<file path="src/rtl/mmu_weight_loader.sv">
// Systolic-array weight loader: buffers ROWS weight rows from the weight buffer, then
// shifts them into the PE columns last-row-first and waits for the chain to settle.
module mmu_weight_loader #(
  parameter int unsigned DATA_WIDTH = 16,
  parameter int unsigned ROWS       = 4,
  parameter int unsigned COLS       = 4
) (
  input  logic                       clk,
  input  logic                       rst,
  input  logic                       start,
  input  logic                       w_valid_in,
  output logic                       w_ready_out,
  input  logic [COLS*DATA_WIDTH-1:0] w_data_in,
  output logic [COLS-1:0]            w_wen_out,
  output logic [COLS*DATA_WIDTH-1:0] w_out,
  output logic                       busy,
  output logic                       done
);

  localparam int unsigned CntW = $clog2(ROWS + 1);
  localparam int unsigned RowW = COLS * DATA_WIDTH;
  localparam logic [CntW-1:0] LastCnt = CntW'(ROWS - 1);

  typedef enum logic [1:0] {StIdle, StFill, StIssue, StSettle} state_e;

  state_e          state_q, state_d;
  logic [CntW-1:0] cnt_q, cnt_d;
  logic [RowW-1:0] buf_q [ROWS];
  logic [RowW-1:0] buf_d [ROWS];
  logic            ready_q, ready_d;
  logic            done_q, done_d;
  logic [COLS-1:0] wen_q, wen_d;
  logic [RowW-1:0] wout_q, wout_d;
  logic            xfer;

  assign xfer = w_valid_in & ready_q;

  always_comb begin
    state_d = state_q;
    cnt_d   = cnt_q;
    buf_d   = buf_q;
    done_d  = 1'b0;
    unique case (state_q)
      StIdle: begin
        if (start) begin
          state_d = StFill;
          cnt_d   = '0;
        end
      end
      StFill: begin
        if (xfer) begin
          for (int unsigned r = 0; r < ROWS; r++) begin
            if (cnt_q == CntW'(r)) buf_d[r] = w_data_in;
          end
          if (cnt_q == LastCnt) begin
            state_d = StIssue;
            cnt_d   = '0;
          end else begin
            cnt_d = cnt_q + CntW'(1);
          end
        end
      end
      StIssue: begin
        if (cnt_q == LastCnt) begin
          state_d = StSettle;
          cnt_d   = '0;
        end else begin
          cnt_d = cnt_q + CntW'(1);
        end
      end
      StSettle: begin
        if (cnt_q == LastCnt) begin
          state_d = StIdle;
          cnt_d   = '0;
          done_d  = 1'b1;
        end else begin
          cnt_d = cnt_q + CntW'(1);
        end
      end
      default: begin
        state_d = StIdle;
        cnt_d   = '0;
      end
    endcase

    // Outputs are registered from the next state so they line up with the state itself.
    ready_d = (state_d == StFill) && (cnt_d < CntW'(ROWS));
    wen_d   = (state_d == StIssue) ? '1 : '0;
    wout_d  = '0;
    if (state_d == StIssue) begin
      // buf_d, not buf_q: the last row is written on the same edge its issue begins.
      for (int unsigned r = 0; r < ROWS; r++) begin
        if (cnt_d == CntW'(ROWS - 1 - r)) wout_d = buf_d[r];
      end
    end
  end

  always_ff @(posedge clk) begin
    if (rst) begin
      state_q <= StIdle;
      cnt_q   <= '0;
      ready_q <= 1'b0;
      done_q  <= 1'b0;
      wen_q   <= '0;
      wout_q  <= '0;
    end else begin
      state_q <= state_d;
      cnt_q   <= cnt_d;
      ready_q <= ready_d;
      done_q  <= done_d;
      wen_q   <= wen_d;
      wout_q  <= wout_d;
    end
  end

  always_ff @(posedge clk) begin
    buf_q <= buf_d;
  end

  assign w_ready_out = ready_q;
  assign done        = done_q;
  assign w_wen_out   = wen_q;
  assign w_out       = wout_q;
  assign busy        = (state_q != StIdle);

endmodule

</file>
<file path="config.mk">
export PLATFORM = ihp-sg13g2
export DESIGN_NAME = mmu_weight_loader
export DESIGN_NICKNAME = d
export VERILOG_FILES = /design/src/rtl/mmu_weight_loader.sv
export SDC_FILE = /design/constraint.sdc
export NUM_CORES = 1
export LEC_CHECK = 0
export ABC_AREA = 1
export BUFFER_PORTS_ARGS = -buffer_cell sg13g2_buf_2
export CORE_UTILIZATION = 59
export CTS_CLUSTER_SIZE = 5
export DETAILED_ROUTE_END_ITERATION = 16
export GPL_TIMING_DRIVEN = 0
export PLACE_DENSITY_LB_ADDON = 0.3
export SLEW_MARGIN = 20
export SYNTH_ARGS = -nofsm -noshare
export SYNTH_HDL_FRONTEND = slang
export SYNTH_SLANG_ARGS = --single-unit
</file>
<file path="constraint.sdc">
create_clock -name clk -period 1.75 [get_ports clk]
set_clock_uncertainty 0.2 [all_clocks]
set_input_delay 0.35 -clock clk [delete_from_list [all_inputs] [get_ports clk]]
set_output_delay 0.35 -clock clk [all_outputs]
set_load 0.01 [all_outputs]
</file>
==> out/qor.txt <==
Share of cells above drive strength 1: 0.264
Switching Share: 0.194
Rows: 57
Crit path launch type: flop
Synth unique cells: 21
Max-slew violations: 0
P_sw: 4.70 mW
Synth area leader: dfrbpq_1
Metal3 routed WL: 45600 um
Peak VDD IR: 18.4 mV
Antenna violations before repair: 0
Via/cell ratio: 7.69
Dpl cell area: 0.0332 mm^2
# diodes: 0
Status: finished, violations left
CP cell instances: inv_2 > buf_2 > buf_4 > buf_2 > buf_4 > nand4_1 > nand2_2 > nand3_1 > nand2_1 > nor2_1 > nor2b_1
Via count: 20300
Clock sinks: 328
Root Buffer Master: buf_8
Remaining Overflow, GRT: 0
Gate Count Post-Synth: 1757
Final Hold Vio Count: 0
I/O Buffers: 138
Yosys warns: 1
Vias in the first global route: 17000
Final Cell Area: 0.0440 mm^2
Metal4 WL: 31300 um
Chip Width: 255 um
Skew-Pair Late Insertion Delay: 430 ps
DR iter-0 viols: 3723
Seq pwr share: 0.458
Hold path cells: 2
Global-route wire length before repair: 141000 um
Slew HR: 0.889
R2R depth: 11
Most frequent cells in the layout: 462 x nand2_1, 328 x tiehi, 324 x dfrbpq_1
Max-capacitance violation count: 0
Mean post-synth cell area: 16.2 um^2
Worst EP arrival: 2210 ps
Failing checks: max-fanout violations, negative setup slack
Worst-Margin Slew: 277 ps
Max-fanout violation count: 1
Pint: 19.5 mW
Drt pass-1 iters: 5
Largest cells by area after synthesis: dfrbpq_1 56%, nand2_1 13%, nand3_1 8.2%
Slowest CP cell: nand4_1
CTS Buffer Depth: 3
Slowest stage delay, CP: 260 ps
Final GP Congestion: 0.499
Cell area after synthesis: 0.0285 mm^2
TritonCTS clock tree: done
Sequential fraction of the synthesis area: 0.563
Worst path required time: 1850 ps
Unrepaired setup endpoints after global routing: true
Peak Freq: 0.474 GHz
Die area: 0.0650 mm^2
DRT antenna net count: 0
Core Box Area: 0.0473 mm^2
H-Tree Depth: 4
Worst Hold Class: reg2reg
Final setup violation count: 72
Residual DRC count: 0
Clock network power share: 0.472
Wire per inst: 48.1 um
Area growth, synth to finish: 54.1%
DRT Wirelength: 127000 um
Fin Hold WS: 104 ps
Final worst path period share: 1.21
Pin count of the biggest net entering global routing: 17
Tapcells: 0
Static leakage: 807 nW
DPL Wire Length: 57900 um
Total CTS buffers: 83
Setup WS post-layout: -359 ps
I/O Pins: 139
Commonest non-fill, non-tap cell in the layout: nand2_1
Initial core utilization: 0.604
Top-area cell type share of the netlist area: 0.563
Minimum clock period: 2110 ps
Die Ht: 255 um
Power Dens Cells: 551 mW/mm^2
CP Capture Type: flop
Setup CP Type: reg2reg
CTS clk-pin slew, worst paths: 20 ps
Crit path max fanout: 8
Fin nets: 2694
Combinational share of power: 0.070
Setup WS pre-CTS: -790 ps
GRT Total Usage: 0.195
Final Core Density: 0.930
FF+latch count, synth: 328
Wl on Metal2: 48200 um
Fill cells: 787
==> layout make-up <==
type | count | area, um^2 | share of cell area
plain buffers | 150 | 2860 | 0.0651
clock buffers | 97 | 4380 | 0.0996
clock inverters | 1 | 7.26 | 0.000165
inverters | 76 | 443 | 0.0101
multi-input cells | 1198 | 10500 | 0.240
flip-flops and latches | 328 | 16100 | 0.366
tie cells | 328 | 2380 | 0.0541
repair buffers | 461 | 7280 | 0.166
==> cell families after synthesis <==
group,after synthesis,synth area share
AO/OA/AOI/OAI,133,0.0423
buffers and inverters,230,0.0827
flip-flops,328,0.563
other,1,0.000254
AND/OR/NAND/NOR,1065,0.312
==> metrics by stage <==
step	TNS, ps	total power, mW	std cells
6_report	-12770	24.2	2639
5_1_grt	-18480	24.4	2639
4_1_cts	-35.5	23.1	2559
3_5_place_dp	-79160	12.0	2367
3_3_place_gp	-4060	11.9	2222
2_1_floorplan	0	11.6	2084
==> final timing paths <==
path                  startpoint             endpoint  slack [ps]
min           buf_q[196]$_DFF_P_   buf_q[196]$_DFF_P_         100
max          cnt_q[2]$_SDFF_PP0_  w_out[3]$_SDFF_PP0_        -360
min reg2reg   buf_q[196]$_DFF_P_   buf_q[196]$_DFF_P_         100
max reg2reg  cnt_q[2]$_SDFF_PP0_  w_out[3]$_SDFF_PP0_        -360
==> metal layers <==
layer   share of wire  up-vias  global-route usage
Metal1              -     7512                   -
Metal2           0.38     9272               0.478
Metal3           0.36     3173               0.262
Metal4           0.25      349              0.0710
Metal5          0.016        -             0.00117
==> state kept, by name, summed over array words and instances, names as in the netlist <==
| signal | cells |
|---|---|
| done | 1 |
| cnt_q | 3 |
| w_wen_out | 1 |
| w_ready_out | 1 |
| buf_q | 256 |
| state_q | 2 |
| w_out | 64 |
==> critical path: cells and delay by family (launching register included) <==
family                 cells  cell delay [ps]
and+or+nand+nor            6              840
DFF                        1              210
buffers and inverters      5              730
==> timing repair <==
item	in CTS	in global routing
endpoints found under the setup margin	234	66
resized for setup	288	356
hold endpoints to repair	221	8
setup buffers	31	87
pin swaps	32	198
hold buffers	63	2
==> power groups by stage <==
| stage | Clock (mW) | Sequential, mW | Combinational (mW) |
|---|---|---|---|
| after global routing | 11.6 | 11.1 | 1.71 |
| after detailed placement | 0 | 11.1 | 0.893 |
| after CTS | 10.9 | 11.0 | 1.11 |
| final | 11.4 | 11.1 | 1.68 |
| after floorplan | 0 | 11.0 | 0.561 |
| after global placement | 0 | 11.1 | 0.801 |
==> Yosys cell counts, drive strengths merged <==
cell,number
nor2b,65
tiehi,1
nand2b,2
inv,76
nand2,525
a21oi,1
nand4,128
o21ai,132
nor2,82
nand3,259
nor3,4
dfrbpq,328
buf,154
No activity file was read; power rests on OpenSTA's default activity.
